<file path="config.mk">
export PLATFORM = asap7
export DESIGN_NAME = mac_rx_packer
export DESIGN_NICKNAME = d
export VERILOG_FILES = /design/src/rtl/mac_pkg.sv /design/src/rtl/mac_rx_packer.sv
export SDC_FILE = /design/constraint.sdc
export NUM_CORES = 1
export LEC_CHECK = 0
export BUFFER_PORTS_ARGS = -buffer_cell BUFx2_ASAP7_75t_R
export CAP_MARGIN = 20
export CORE_MARGIN = 1.2
export CORE_UTILIZATION = 30
export CORNER = WC
export DETAILED_ROUTE_END_ITERATION = 12
export HOLD_SLACK_MARGIN = 6.0
export PLACE_DENSITY = 0.61
export RECOVER_POWER = 100
export SLEW_MARGIN = 20
export SYNTH_ARGS = -nofsm -noshare
export SYNTH_HDL_FRONTEND = slang
export SYNTH_SLANG_ARGS = --single-unit
</file>
<file path="constraint.sdc">
# times in ps, capacitances in fF
create_clock -name clk -period 640 [get_ports clk]
set_input_delay 128 -clock clk [delete_from_list [all_inputs] [get_ports clk]]
set_output_delay 128 -clock clk [all_outputs]
set_load 3 [all_outputs]
</file>
<file path="src/rtl/mac_pkg.sv">
// Shared field positions and state encoding for the MAC receive packer.
// Byte entries come from the receive byte FIFO; word entries go to the clock-crossing FIFO.
package mac_pkg;

  localparam int unsigned BE_EOF = 10;
  localparam int unsigned BE_ERR = 9;
  localparam int unsigned BE_SOF = 8;

  localparam int unsigned WE_LAST    = 34;
  localparam int unsigned WE_BCNT_HI = 33;
  localparam int unsigned WE_BCNT_LO = 32;

  typedef enum logic [1:0] {
    IDLE,
    ACC,
    DROP
  } rx_state_e;

  function automatic logic [34:0] pack_word(input logic last, input logic [1:0] bcnt,
                                            input logic [31:0] data);
    logic [34:0] w;
    w                        = '0;
    w[WE_LAST]               = last;
    w[WE_BCNT_HI:WE_BCNT_LO] = bcnt;
    w[31:0]                  = data;
    return w;
  endfunction

endpackage

</file>
<file path="src/rtl/mac_rx_packer.sv">
// Receive-path byte-to-word packer: drains the byte FIFO, builds 35-bit little-endian
// words into a holding register feeding the word FIFO, and reports per-frame status.
module mac_rx_packer
  import mac_pkg::*;
#(
  parameter int unsigned MAX_LEN = 1536
) (
  input  logic        clk,
  input  logic        rstn,
  input  logic        bf_empty,
  output logic        bf_read,
  input  logic [10:0] bf_rdata,
  input  logic        wf_full,
  output logic        wf_write,
  output logic [34:0] wf_wdata,
  output logic        frm_done,
  output logic        frm_err,
  output logic [15:0] frm_len
);

  rx_state_e   state, state_d;
  logic [1:0]  cnt, cnt_d;
  logic [15:0] len, len_d;
  logic        err_q, err_d;
  logic [31:0] acc_q, acc_d;
  logic [34:0] hold, hold_d;
  logic        hvalid, hvalid_d;
  logic        done_q, done_d;
  logic        ferr_q, ferr_d;
  logic [15:0] flen_q, flen_d;

  logic        sof, eof, berr, avail, free, at_limit;
  logic [7:0]  bbyte;
  logic [15:0] len_inc;
  logic [31:0] acc_wr;

  assign sof      = bf_rdata[BE_SOF];
  assign eof      = bf_rdata[BE_EOF];
  assign berr     = bf_rdata[BE_ERR];
  assign bbyte    = bf_rdata[7:0];
  assign avail    = !bf_empty;
  assign free     = !hvalid || !wf_full;
  assign len_inc  = len + 16'd1;
  assign at_limit = (len_inc == 16'(MAX_LEN)) && !eof;

  always_comb begin
    state_d  = state;
    cnt_d    = cnt;
    len_d    = len;
    err_d    = err_q;
    acc_d    = acc_q;
    hold_d   = hold;
    hvalid_d = hvalid && wf_full;
    done_d   = 1'b0;
    ferr_d   = 1'b0;
    flen_d   = flen_q;
    bf_read  = 1'b0;
    // acc_q is kept zero above slot cnt, so unused bytes of a loaded word are zero
    acc_wr   = acc_q;
    acc_wr[{cnt, 3'b000} +: 8] = bbyte;

    case (state)
      IDLE: begin
        if (avail && free) begin
          bf_read = 1'b1;
          if (sof) begin
            len_d = 16'd1;
            err_d = berr;
            if (eof) begin
              hold_d   = pack_word(1'b1, 2'd0, {24'h0, bbyte});
              hvalid_d = 1'b1;
              done_d   = 1'b1;
              ferr_d   = berr;
              flen_d   = 16'd1;
              cnt_d    = 2'd0;
              acc_d    = '0;
            end else begin
              acc_d   = {24'h0, bbyte};
              cnt_d   = 2'd1;
              state_d = ACC;
            end
          end
        end
      end

      ACC: begin
        if (avail && free) begin
          if (sof) begin
            // Abnormal close: the sof entry stays in the FIFO for IDLE to consume.
            hold_d   = pack_word(1'b1, (cnt == 2'd0) ? 2'd0 : cnt - 2'd1, acc_q);
            hvalid_d = 1'b1;
            done_d   = 1'b1;
            ferr_d   = 1'b1;
            flen_d   = len;
            cnt_d    = 2'd0;
            acc_d    = '0;
            state_d  = IDLE;
          end else begin
            bf_read = 1'b1;
            len_d   = len_inc;
            err_d   = err_q | berr;
            if (eof || at_limit || cnt == 2'd3) begin
              hold_d   = pack_word(eof || at_limit, cnt, acc_wr);
              hvalid_d = 1'b1;
              cnt_d    = 2'd0;
              acc_d    = '0;
              if (eof) begin
                done_d  = 1'b1;
                ferr_d  = err_q | berr;
                flen_d  = len_inc;
                state_d = IDLE;
              end else if (at_limit) begin
                done_d  = 1'b1;
                ferr_d  = 1'b1;
                flen_d  = 16'(MAX_LEN);
                state_d = DROP;
              end
            end else begin
              acc_d = acc_wr;
              cnt_d = cnt + 2'd1;
            end
          end
        end
      end

      DROP: begin
        if (avail) begin
          if (sof) state_d = IDLE;
          else     bf_read = 1'b1;
        end
      end

      default: state_d = IDLE;
    endcase
  end

  always_ff @(posedge clk or negedge rstn) begin
    if (!rstn) begin
      state  <= IDLE;
      cnt    <= '0;
      len    <= '0;
      err_q  <= 1'b0;
      acc_q  <= '0;
      hold   <= '0;
      hvalid <= 1'b0;
      done_q <= 1'b0;
      ferr_q <= 1'b0;
      flen_q <= '0;
    end else begin
      state  <= state_d;
      cnt    <= cnt_d;
      len    <= len_d;
      err_q  <= err_d;
      acc_q  <= acc_d;
      hold   <= hold_d;
      hvalid <= hvalid_d;
      done_q <= done_d;
      ferr_q <= ferr_d;
      flen_q <= flen_d;
    end
  end

  assign wf_write = hvalid;
  assign wf_wdata = hold;
  assign frm_done = done_q;
  assign frm_err  = ferr_q;
  assign frm_len  = flen_q;

endmodule
</file>
Yosys cells after proc, flatten, opt, wreduce, memory -nomap -nowiden
Index checks and enable logic that the tools add are counted.
- bits in read-only memories: 0
- output and inout bits: 55
- memories kept: 0
- memory bits (writable): 0
- bits in registers: 107
- word-level logic and storage cells: 131
- bits in latches: 0
- magnitude comparators: 0
- equality and inequality tests: 14
- shift-type cells: 2
- muxes and demuxes: 82
- add/subtract/negate cells: 4
- reductions and logical operators: 18
- multiply operators: 0
- div/mod/pow operators: 0
- bitwise gates (word level): 1
- operators with widths (operator ; count):
    35-bit two-way mux ; 6
    16-bit two-way mux ; 12
    32-bit two-way mux ; 5
    35-bit one-hot mux with 2 select lines ; 1
    16-bit one-hot mux with 2 select lines ; 2
    32-bit one-hot mux with 2 select lines ; 1
    32-bit bitwise mux ; 1
    2-bit two-way mux ; 16
    8-bit by 7-bit variable shift with 32-bit output (first input constant) ; 1
    8-bit by 7-bit variable part select with 32-bit output ; 1
    1-bit two-way mux ; 30
    16-bit by 1-bit adder with 16-bit output (second input constant) ; 1
    16-bit by 11-bit == test with 1-bit output (second input constant) ; 1
    2-bit != test (second input constant) ; 8
    8-bit two-way mux ; 1
    1-bit one-hot mux with 2 select lines ; 4
    8-bit AND reduction ; 1
    5-bit negator with 7-bit output ; 1
    7-bit AND reduction ; 1
    2-bit one-hot mux with 3 select lines ; 1
    6-bit AND reduction ; 1
    5-bit AND reduction ; 1
    2-bit == test (second input constant) ; 2
    1-bit zero test ; 4
    other kinds (13) ; 18

Longest topological paths before layout
Gate-level depths: netlist (run 1).
- depth after elaboration: 9
- depth in mapped cells: 10

Least setup slack after synthesis (run 1)
OpenSTA, ideal clock, no wires.
- path kind: reg2reg
- from: reg len[3]
- to: reg hold[24], in the netlist wf_wdata[24]
- cell stages (with the launch flop): 10
- slack: 14.5 ps
- period minus slack after synthesis: 625.5 ps
- data arrival time: 591.2 ps
- path buffers: 3
- library setup time: 34.3 ps
- cell sequence: DFFASRHQNx1 > OR5x1 > BUFx3 > OR3x1 > AO22x1 > OR4x1 > BUFx6f > AOI21x1 > BUFx2 > OA21x2
- cells in the longest elaborated chain, start to end: 7
- RTL lines (item ; line ; text):
    start: declaration ; mac_rx_packer.sv:23 ; logic [15:0] len, len_d;
    start signal: assignment ; mac_rx_packer.sv:152 ; len <= len_d;
    16-bit by 1-bit adder with 16-bit output ; mac_rx_packer.sv:43 ; assign len_inc = len + 16'd1;
    16-bit by 11-bit == test with 1-bit output ; mac_rx_packer.sv:44 ; assign at_limit = (len_inc == 16'(MAX_LEN)) && !eof;
    1-bit logical AND ; mac_rx_packer.sv:44 ;
    1-bit logical OR (2 in series) ; mac_rx_packer.sv:102 ; if (eof || at_limit || cnt == 2'd3) begin
    3-bit != test (no source line) ; n/a ;
    6-bit AND reduction (no source line) ; n/a ;
    end signal: assignment ; mac_rx_packer.sv:155 ; hold <= hold_d;
    end: declaration ; mac_rx_packer.sv:26 ; logic [34:0] hold, hold_d;
No other way between the ends.
A chain may end at the register's enable or synchronous reset.

Worst setup path after layout (run 1)
- from: reg len[4]
- to: reg acc_q[4]
- cells in the longest elaborated chain, start to end: 9
- RTL lines (item ; line ; text):
    16-bit by 1-bit adder with 16-bit output ; mac_rx_packer.sv:43 ;
    16-bit by 11-bit == test with 1-bit output ; mac_rx_packer.sv:44 ;
    1-bit logical AND ; mac_rx_packer.sv:44 ;
    1-bit logical OR (2 in series) ; mac_rx_packer.sv:102 ;
    32-bit two-way mux ; mac_rx_packer.sv:102 ;
    32-bit two-way mux ; mac_rx_packer.sv:88 ; if (sof) begin
    32-bit two-way mux ; mac_rx_packer.sv:87 ; if (avail && free) begin
    32-bit one-hot mux with 2 select lines ; mac_rx_packer.sv:62 ; case (state)
    end signal: assignment ; mac_rx_packer.sv:143 ; acc_q <= '0;
    end signal: assignment ; mac_rx_packer.sv:154 ; acc_q <= acc_d;
    end: declaration ; mac_rx_packer.sv:25 ; logic [31:0] acc_q, acc_d;
No other way between the ends. The select of a mux whose other input is x is not followed.

==> metrics.json, run 1 <==
{
  "finish": {
    "final_layout_size_suffix_gt1_share_pct": 26.8,
    "antennaDiodeCount": 0,
    "nNetsFinal": 841,
    "syn_to_final_growth_pct": 14.8,
    "filler_cell_count": 1435
  },
  "route": {
    "avgRoutedWirePerCell_um": 2.17,
    "firstDrtPassIters": 4,
    "detail_route.wirelength_mm": 2.08,
    "vias": 6785,
    "drt_iter0_markers": 222,
    "m3_routed_length_um": 970,
    "dr_wl_m4_um": 181,
    "wl_m2_um": 873,
    "drt_drc_violations_left": 0,
    "postRouteAntennaNets": 0,
    "mean_number_of_vias_per_cell": 7.08
  },
  "placement": {
    "detailed_place_hpwl_mm": 1.55,
    "gp_congestion": 0.554,
    "io_buffers": 69
  },
  "sta": {
    "fmaxAchievable_mhz": 1600,
    "grt_setup_unrepaired": "no",
    "timing_hold_violations_final": 0,
    "layout_worst_path_cycle_share_pct": 97.4,
    "finClkSkew_ps": 8.82,
    "worst_slew_margin_rel_pct": -14.8,
    "tightestPinTransition_ps": 368,
    "fin_setup_tns_ps": 0,
    "final.min_clock_period_ps": 624,
    "drv_slew": 52,
    "timing.final.setup_violations": 0
  },
  "clock_tree": {
    "clk-insertion-delay-late_ps": 100,
    "cts_tree": "built",
    "path_clk_slew_ps": 49,
    "cts_hold_repair.buffers": 0,
    "cts.path.max_buffers": 2,
    "htree_num_levels": 3,
    "cts_buffers": 9,
    "tritoncts_num_sinks": 107,
    "cts.root.buffer_cell": "BUFx4_ASAP7_75t_R"
  },
  "status": {
    "status": "finished with violations",
    "violations": "max-slew violations"
  },
  "synthesis": {
    "netlist.top_cell.by_area": "DFFASRHQNx1_ASAP7_75t_R",
    "synth_async_sr_flop_share_pct": 100,
    "synth.yosys.seq_area_share_pct": 43.3,
    "post_synthesis_cell_area_um2": 93.7,
    "synth_cells": 660,
    "dominantRegCellSynth": "DFFASRHQNx1_ASAP7_75t_R",
    "yosysTopAreaCellShare_pct": 43.3,
    "synthTopCellsByCount": "DFFASRHQNx1_ASAP7_75t_R (107), INVx1_ASAP7_75t_R (103), BUFx2_ASAP7_75t_R (55)",
    "yosys-top-cells-area": "DFFASRHQNx1_ASAP7_75t_R (43%), AOI211x1_ASAP7_75t_R (5.8%), NAND2x1_ASAP7_75t_R (5.0%)",
    "synth-warning-count": 1,
    "synth_most_common_cell": "DFFASRHQNx1_ASAP7_75t_R",
    "postSynthAreaPerCell_um2": 0.142,
    "yosysUniqueCellTypes": 33,
    "yosys_register_bits": 107
  },
  "critical_path": {
    "cp-start-kind": "flop",
    "worstSetupEndpointType": "flop",
    "path_max_fanout": 20,
    "cp_slowest_cell": "OR5x1_ASAP7_75t_R",
    "crit_chain": "OR5x1, BUFx2, NOR3x1, AO211x2, OR4x1, BUFx3, AO31x2, AO32x1",
    "setup.worst_path.start": "len[4]",
    "rr_startpoint": "len[4]",
    "worstSetupPathType": "flop to flop",
    "data_required_time_of_the_critical_path_ps": 713,
    "worst-endpoint-arrival_ps": 697,
    "cpPeakStageDelay_ps": 116
  },
  "job": {
    "max_cap_viol_count": 0
  },
  "grt": {
    "grt_start_max_net_pins": 52,
    "grt_util_all_layers_pct": 6.37,
    "wire_length_of_the_first_global_routing_pass_mm": 3.33,
    "global_route.overflow_total": 0,
    "first_global_vias": 6041
  },
  "floorplan": {
    "number_of_placement_rows": 64,
    "initial_util_pct": 30.8,
    "die-height_um": 20.1,
    "dieArea_um2": 403,
    "die_width_um": 20.1,
    "core-area_um2": 304,
    "io-pin-count": 70
  },
  "power_and_ir_drop": {
    "fin_total_pwr_mw": 0.510,
    "p_leak_nw": 987,
    "p_per_area_nw_per_um2": 4740,
    "peak_supply_drop_mv": 1.32
  },
  "hold_path": {
    "hold_path_startpoint": "bf_rdata[9]",
    "hold_path_class": "input pin to flop"
  }
}
## through the flow
stage / std cells / setup slack, ps / hold WS (ps) / util, % / instance area (µm²)
2_1_floorplan: 766 / 14.5 / 78.9 / - / 98.3
3_3_place_gp: 943 / 24.9 / 80.6 / 34.7 / 106
3_5_place_dp: 943 / 20.7 / 82.2 / 34.7 / 106
4_1_cts: 959 / 12.0 / 56.5 / 35.4 / 108
5_1_grt: 959 / 1.18 / 53.0 / 35.4 / 108
6_report: 959 / 16.3 / 60.5 / 35.4 / 108
## power by group
part           switching, mW  total, mW  internal, mW  leakage (nW)
sequential            0.0207      0.197         0.176           229
combinational          0.131      0.222        0.0901           724
clock                 0.0529     0.0910        0.0381          33.0
total                  0.205      0.510         0.304           987
## per-layer routing
metal | global-route usage (%) | up-vias | share of wire [%]
M7 | 0 | - | 0
M2 | 16.4 | 3819 | 42
M4 | 1.19 | 64 | 8.7
M5 | 1.71 | 0 | 2.7
M3 | 11.8 | 393 | 47
M6 | 0 | 0 | 0
M1 | - | 2509 | -
## sequential cells by signal (all words and copies together) (netlist names)
register and count:
frm_len 16, frm_err 1, wf_write 1, wf_wdata 35, state 2, cnt 2
err_q 1, len 16, acc_q 32, frm_done 1
## worst paths after layout
kind	endpoint	slack, ps	cells after the start
max	acc_q[4]	16	8
min	err_q	61	2
max reg2reg	acc_q[4]	16	8
min reg2reg	len[15]	82	1
max in group asynchronous	frm_len[2]	257	2
min in group asynchronous	acc_q[31]	97	1
## cell usage in the layout, fill, tap and decap left out, types with 2 or more instances in the layout
master / n
DFFASRHQNx1_ASAP7_75t_R: 107
TIEHIx1_ASAP7_75t_R: 107
BUFx2_ASAP7_75t_R: 106
INVx1_ASAP7_75t_R: 103
NAND2x1_ASAP7_75t_R: 54
OA21x2_ASAP7_75t_R: 41
AO21x1_ASAP7_75t_R: 41
AOI21x1_ASAP7_75t_R: 31
AOI211x1_ASAP7_75t_R: 31
AO22x1_ASAP7_75t_R: 21
NOR2x1_ASAP7_75t_R: 20
OA211x2_ASAP7_75t_R: 20
AO32x1_ASAP7_75t_R: 19
AO221x1_ASAP7_75t_R: 17
OR3x1_ASAP7_75t_R: 16
AND2x2_ASAP7_75t_R: 14
AND3x1_ASAP7_75t_R: 13
OR2x2_ASAP7_75t_R: 10
BUFx4_ASAP7_75t_R: 9
OAI21x1_ASAP7_75t_R: 7
AO211x2_ASAP7_75t_R: 5
OR4x1_ASAP7_75t_R: 5
OAI22x1_ASAP7_75t_R: 5
NOR3x1_ASAP7_75t_R: 4
AO31x2_ASAP7_75t_R: 4
BUFx3_ASAP7_75t_R: 4
AND5x1_ASAP7_75t_R: 3
OR5x1_ASAP7_75t_R: 2
AOI22x1_ASAP7_75t_R: 2
BUFx10_ASAP7_75t_R: 2
## repair_timing
action / 4_1_cts / 5_1_grt
endpoints found under the setup margin: 0 / 8
resized for setup: 0 / 1
setup buffers: 0 / 0
hold endpoints to repair: 0 / 0
## cell type report
| type | instances | area, µm² | share of cell area (%) |
|---|---|---|---|
| Sequential cell | 107 | 40.6 | 37.7 |
| Clock buffer | 13 | 1.57 | 1.46 |
| Timing Repair Buffer | 110 | 8.12 | 7.55 |
| Clock inverter | 3 | 0.525 | 0.488 |
| Inverter | 103 | 4.51 | 4.19 |
| Tie cell | 107 | 4.68 | 4.35 |
| Multi-Input combinational cell | 388 | 43.9 | 40.8 |
| Tap cell | 128 | 3.73 | 3.47 |
## worst max-delay path: cells and delay by family (launching register included)
| kind | cells | cell delay (ps) |
|---|---|---|
| buf+inv | 2 | 130 |
| simple gates | 3 | 203 |
| compound gates | 3 | 157 |
| flops | 1 | 100 |
## cell families after synthesis
group / Yosys count / synth area share (%)
buffers and inverters: 164 / 9.80
other: 1 / 0.0467
xor gates and xnor gates: 1 / 0.171
DFF: 107 / 43.3
and+or+nand+nor: 141 / 13.7
AOI/OAI and AO/OA: 246 / 33.0
Note: power is estimated with default switching activity, not from simulation.
==> run 2, diff against run 1 <==
--- a/config.mk
+++ b/config.mk
@@ -11,6 +11,7 @@
 export CORE_UTILIZATION = 30
 export CORNER = WC
 export DETAILED_ROUTE_END_ITERATION = 12
+export GPL_TIMING_DRIVEN = 0
 export HOLD_SLACK_MARGIN = 6.0
 export PLACE_DENSITY = 0.61
 export RECOVER_POWER = 100
==> metrics.json, run 2 (synthesis results as in run 1) <==
{
  "finish": {
    "antennaDiodeCount": 0,
    "syn_to_final_growth_pct": 18.5,
    "largest_reg_flops": 35,
    "final_cell_mix": "BUFx2_ASAP7_75t_R (135), DFFASRHQNx1_ASAP7_75t_R (107), TIEHIx1_ASAP7_75t_R (107)",
    "most_common_cell_after_layout_fill_and_taps_aside": "BUFx2_ASAP7_75t_R",
    "filler_cell_count": 1463,
    "nNetsFinal": 876,
    "final_layout_size_suffix_gt1_share_pct": 30.3
  },
  "route": {
    "vias": 6960,
    "drt_drc_violations_left": 0,
    "detail_route.wirelength_mm": 2.20,
    "dr_wl_m4_um": 174,
    "wl_m2_um": 907,
    "drt_iter0_markers": 184,
    "m3_routed_length_mm": 1.05,
    "firstDrtPassIters": 3,
    "postRouteAntennaNets": 0,
    "mean_number_of_vias_per_cell": 7.00,
    "avgRoutedWirePerCell_um": 2.21
  },
  "critical_path": {
    "cpPeakStageDelay_ps": 105,
    "critical_path_buf_inv_count": 3,
    "worst-endpoint-arrival_ps": 709,
    "data_required_time_of_the_critical_path_ps": 715,
    "path_max_fanout": 10,
    "crit_chain": "OR5x1, BUFx6f, BUFx2, NOR3x1, AO211x2, OR4x1, BUFx6f, AND5x1, AO22x1",
    "timing.critical_path.max_delay_family": "simple AND/OR/NAND/NOR gates",
    "cp-start-kind": "flop",
    "cp_slowest_cell": "DFFASRHQNx1_ASAP7_75t_R",
    "worstSetupPathType": "flop to flop",
    "cp_common_cell": "BUFx6f_ASAP7_75t_R",
    "rr_startpoint": "len[4]",
    "worstSetupEndpointType": "flop",
    "setup.worst_path.start": "len[4]"
  },
  "clock_tree": {
    "cts.root.buffer_cell": "BUFx4_ASAP7_75t_R",
    "clk-insertion-delay-late_ps": 102,
    "path_clk_slew_ps": 48,
    "cts.path.max_buffers": 2,
    "cts_tree": "built",
    "tritoncts_num_sinks": 107,
    "cts_buffers": 9,
    "htree_num_levels": 3
  },
  "sta": {
    "fmaxAchievable_mhz": 1580,
    "fin_setup_tns_ps": 0,
    "timing.hold.ws_ps": 62.0,
    "timing.final.setup_violations": 0,
    "final.min_clock_period_ps": 634,
    "timing_hold_violations_final": 0,
    "tightestPinTransition_ps": 258,
    "grt_setup_unrepaired": "yes",
    "drv_slew": 0,
    "layout_worst_path_cycle_share_pct": 99.0,
    "finClkSkew_ps": 7.71,
    "worst_slew_margin_rel_pct": 19.2
  },
  "grt": {
    "first_global_vias": 6065,
    "grt_util_all_layers_pct": 6.56,
    "wire_length_of_the_first_global_routing_pass_mm": 3.38,
    "grt_start_max_net_pins": 37,
    "global_route.overflow_total": 0
  },
  "placement": {
    "detailed_place_hpwl_mm": 1.64,
    "gp_congestion": 0.545,
    "io_buffers": 67
  },
  "floorplan": {
    "die_width_um": 20.1,
    "initial_util_pct": 30.8,
    "core-area_um2": 304,
    "number_of_placement_rows": 64,
    "io-pin-count": 70,
    "dieArea_um2": 403,
    "die-height_um": 20.1
  },
  "status": {
    "status": "finished, final reports clean"
  },
  "power_and_ir_drop": {
    "fin_total_pwr_mw": 0.524,
    "peak_supply_drop_mv": 1.13,
    "p_per_area_nw_per_um2": 4720,
    "p_leak_nw": 1060
  },
  "hold_path": {
    "hold_path_startpoint": "bf_empty",
    "hold_path_class": "input pin to flop"
  },
  "job": {
    "max_cap_viol_count": 0
  }
}
## run 2: cell count changes in the layout (fill, tap and decap cells not counted), moves of 2 or more
cell | before | now
BUFx2_ASAP7_75t_R | 106 | 135
BUFx4f_ASAP7_75t_R | 0 | 2
BUFx6f_ASAP7_75t_R | 0 | 4
INVx6_ASAP7_75t_R | 1 | 3
## run 2: layer usage
metal  up-vias  global-route usage, %  part of all wire, %
M1        2578                      -                    -
M7           -                      0                    0
M2        3991                   16.2                   41
M6           0                      0                    0
M4          61                   1.38                  7.9
M3         330                   12.5                   48
M5           0                   1.90                  2.9
## run 2: area by class of cell
cell class	count	area (µm²)	share of cell area [%]
Multi-Input combinational cell	388	44.2	39.8
Sequential cell	107	40.6	36.5
Timing Repair Buffer	84	6.21	5.59
Buffer	61	4.97	4.48
Tie cell	107	4.68	4.21
Inverter	103	4.52	4.07
Tap cell	128	3.73	3.36
Clock buffer	12	1.50	1.35
Clock inverter	4	0.671	0.604
## run 2: metrics by stage
| stage | instance area [µm²] | utilization, % | worst slack, ps | instances |
|---|---|---|---|---|
| after floorplan | 98.3 | - | 14.5 | 766 |
| after global placement | 107 | 35.2 | -42.4 | 961 |
| after detailed placement | 108 | 35.5 | -45.0 | 964 |
| after CTS | 111 | 36.4 | -14.0 | 988 |
| after global routing | 111 | 36.5 | -5.75 | 994 |
| final | 111 | 36.5 | 6.23 | 994 |
## run 2: repair_timing
| action | 4_1_cts | 5_1_grt |
|---|---|---|
| endpoints found under the setup margin | 45 | 30 |
| hold endpoints to repair | 0 | 1 |
| setup buffers | 8 | 5 |
| gates resized for setup | 3 | 8 |
| hold buffers | 0 | 1 |
| pin swaps | 2 | 3 |
## run 2: final timing paths
check / endpoint / slack, ps / cells past startpoint
max: acc_q[14] / 6 / 9
min: wf_write / 62 / 3
max reg2reg: acc_q[14] / 6 / 9
min reg2reg: len[15] / 81 / 1
max in group asynchronous: frm_len[15] / 226 / 4
min in group asynchronous: wf_wdata[18] / 66 / 2
## run 2: power breakdown
group | switching (mW) | internal (mW)
Clock | 0.0559 | 0.0382
Combinational | 0.136 | 0.0968
Sequential | 0.0204 | 0.176
Total | 0.212 | 0.311
## run 2: tightest hold or removal path, cell delays in order
cell	delay [ps]
BUFx2_ASAP7_75t_R	24
OR3x1_ASAP7_75t_R	27
OAI21x1_ASAP7_75t_R	14
==> run 3, diff against run 2 <==
--- a/config.mk
+++ b/config.mk
@@ -8,12 +8,13 @@
 export BUFFER_PORTS_ARGS = -buffer_cell BUFx2_ASAP7_75t_R
 export CAP_MARGIN = 20
 export CORE_MARGIN = 1.2
-export CORE_UTILIZATION = 30
+export CORE_UTILIZATION = 54
 export CORNER = WC
 export DETAILED_ROUTE_END_ITERATION = 12
+export GPL_ROUTABILITY_DRIVEN = 0
 export GPL_TIMING_DRIVEN = 0
 export HOLD_SLACK_MARGIN = 6.0
-export PLACE_DENSITY = 0.61
+export PLACE_DENSITY = 0.89
 export RECOVER_POWER = 100
 export SLEW_MARGIN = 20
 export SYNTH_ARGS = -nofsm -noshare
==> constraint.sdc (replaced) <==
# times in ps, capacitances in fF
create_clock -name clk -period 640 [get_ports clk]
set_input_delay 192 -clock clk [delete_from_list [all_inputs] [get_ports clk]]
set_output_delay 192 -clock clk [all_outputs]
set_load 3 [all_outputs]
==> metrics.json, run 3 (synthesis results as in run 1) <==
{
  "status": {
    "status": "finished, final reports clean"
  },
  "floorplan": {
    "number_of_placement_rows": 48,
    "die-height_um": 15.6,
    "die_width_um": 15.6,
    "initial_util_pct": 55.1,
    "dieArea_um2": 242,
    "core-area_um2": 170,
    "io-pin-count": 70
  },
  "route": {
    "postRouteAntennaNets": 0,
    "firstDrtPassIters": 4,
    "avgRoutedWirePerCell_um": 2.04,
    "vias": 6999,
    "drt_iter0_markers": 206,
    "detail_route.wirelength_mm": 1.96,
    "mean_number_of_vias_per_cell": 7.31,
    "drt_drc_violations_left": 0
  },
  "clock_tree": {
    "cts_hold_repair.buffers": 0,
    "cts.root.buffer_cell": "BUFx4_ASAP7_75t_R",
    "tritoncts_num_sinks": 107,
    "clk-insertion-delay-late_ps": 99,
    "cts.path.max_buffers": 2,
    "cts_buffers": 9,
    "cts_tree": "built",
    "htree_num_levels": 3,
    "path_clk_slew_ps": 48
  },
  "finish": {
    "nNetsFinal": 872,
    "syn_to_final_growth_pct": 16.7,
    "final_cell_mix": "BUFx2_ASAP7_75t_R (134), DFFASRHQNx1_ASAP7_75t_R (107), TIEHIx1_ASAP7_75t_R (107)",
    "antennaDiodeCount": 0,
    "largest_reg_flops": 35,
    "layout.cells.non_filler": 958,
    "most_common_cell_after_layout_fill_and_taps_aside": "BUFx2_ASAP7_75t_R",
    "finalCoreUtilization_pct": 64.3,
    "filler_cell_count": 820,
    "final_layout_size_suffix_gt1_share_pct": 29.9
  },
  "sta": {
    "drv_slew": 0,
    "worst_slew_margin_rel_pct": 0.346,
    "fmaxAchievable_mhz": 1600,
    "layout_worst_path_cycle_share_pct": 97.7,
    "layout_setup_ws_ps": 15.0,
    "final.min_clock_period_ps": 625,
    "grt_setup_unrepaired": "no",
    "timing.final.setup_violations": 0,
    "finClkSkew_ps": 8.85,
    "timing_hold_violations_final": 0,
    "tightestPinTransition_ps": 319
  },
  "placement": {
    "dp_worst_setup_slack_ps": -30.0,
    "detailed_place_hpwl_mm": 1.49,
    "dp_cells": 931,
    "io_buffers": 67
  },
  "power_and_ir_drop": {
    "peak_supply_drop_mv": 1.46,
    "p_leak_nw": 1040,
    "p_per_area_nw_per_um2": 4710
  },
  "critical_path": {
    "crit_chain": "OR5x1, BUFx6f, OR3x1, AO22x1, OR4x1, BUFx6f, BUFx6f, NAND2x1, AO32x1, BUFx2",
    "critical_path_buf_inv_count": 4,
    "ff2ff_path_depth": 10,
    "setup.reg_to_reg.worst_slack_ps": 15,
    "worstSetupPathType": "flop to flop",
    "cp_slowest_cell": "OR5x1_ASAP7_75t_R",
    "timing.critical_path.max_delay_family": "simple AND/OR/NAND/NOR gates",
    "worst-endpoint-arrival_ps": 698,
    "cpPeakStageDelay_ps": 103,
    "worstSetupEndpointType": "flop",
    "path_max_fanout": 10,
    "cp_common_cell": "BUFx6f_ASAP7_75t_R",
    "data_required_time_of_the_critical_path_ps": 713,
    "cp-start-kind": "flop",
    "rr_startpoint": "len[0]",
    "worst_r2r_endpoint": "frm_err"
  },
  "hold_path": {
    "hold_endpoint": "len[15]",
    "timing.hold.worst_path_depth": 1,
    "hold_path_startpoint": "len[15]",
    "hold_path_class": "flop to flop"
  },
  "grt": {
    "global_route.overflow_total": 0,
    "grt_util_all_layers_pct": 9.79,
    "wire_length_of_the_first_global_routing_pass_mm": 3.10,
    "grt_start_max_net_pins": 46,
    "first_global_vias": 6077
  },
  "job": {
    "max_cap_viol_count": 0
  }
}
[run 3: how the worst max path moves through the flow]
stage	from	end	slack, ps	cells after the start
floorplan	len[3]	wf_wdata[24]	15	9
global route	state[1]	bf_read	0.7	6
detailed placement	len[3]	wf_wdata[34]	-30	9
finish	len[0]	frm_err	15	10
CTS	len[0]	wf_wdata[29]	3	9
global placement	bf_rdata[8]	wf_wdata[32]	-26	9
[run 3: power by group]
part           internal (mW)  switching, mW  total [mW]
Combinational         0.0956          0.135       0.231
Sequential             0.176         0.0203       0.196
Clock                 0.0354         0.0512      0.0866
[run 3: final cells by class]
type	instances	area [µm²]	area share, %
multi-input cells	388	44.1	40.3
well taps	96	2.80	2.56
tie cells	107	4.68	4.28
repair buffers	81	5.90	5.40
plain buffers	60	4.68	4.28
flip-flops and latches	107	40.6	37.1
clock buffers	12	1.44	1.32
inverters	103	4.53	4.15
clock inverters	4	0.598	0.547
[run 3: metrics by stage]
step | power (mW) | hold WS (ps) | instance area (µm²) | setup TNS, ps
floorplan | 0.368 | 78.9 | 98.3 | 0
global placement | 0.425 | 81.7 | 106 | -617
detailed placement | 0.430 | 82.5 | 107 | -755
CTS | 0.515 | 78.5 | 110 | 0
global route | 0.534 | 84.9 | 109 | 0
finish | 0.514 | 81.3 | 109 | 0
[run 3: layer usage]
| layer | part of all wire (%) | vias to the layer above | routed length (µm) | GRT usage [%] |
|---|---|---|---|---|
| M1 | - | 2570 | - | - |
| M2 | 33 | 3768 | 655 | 25.0 |
| M3 | 48 | 598 | 941 | 18.3 |
| M4 | 15 | 61 | 293 | 1.69 |
| M5 | 3.4 | 2 | 66 | 3.05 |
| M6 | 0.051 | 0 | 1 | 0 |
| M7 | 0 | - | 0 | 0 |
[run 3: what timing repair did]
action,CTS,global route
setup buffers,7,5
endpoints found under the setup margin,39,22
gates resized for setup,4,3
pin swaps,2,3
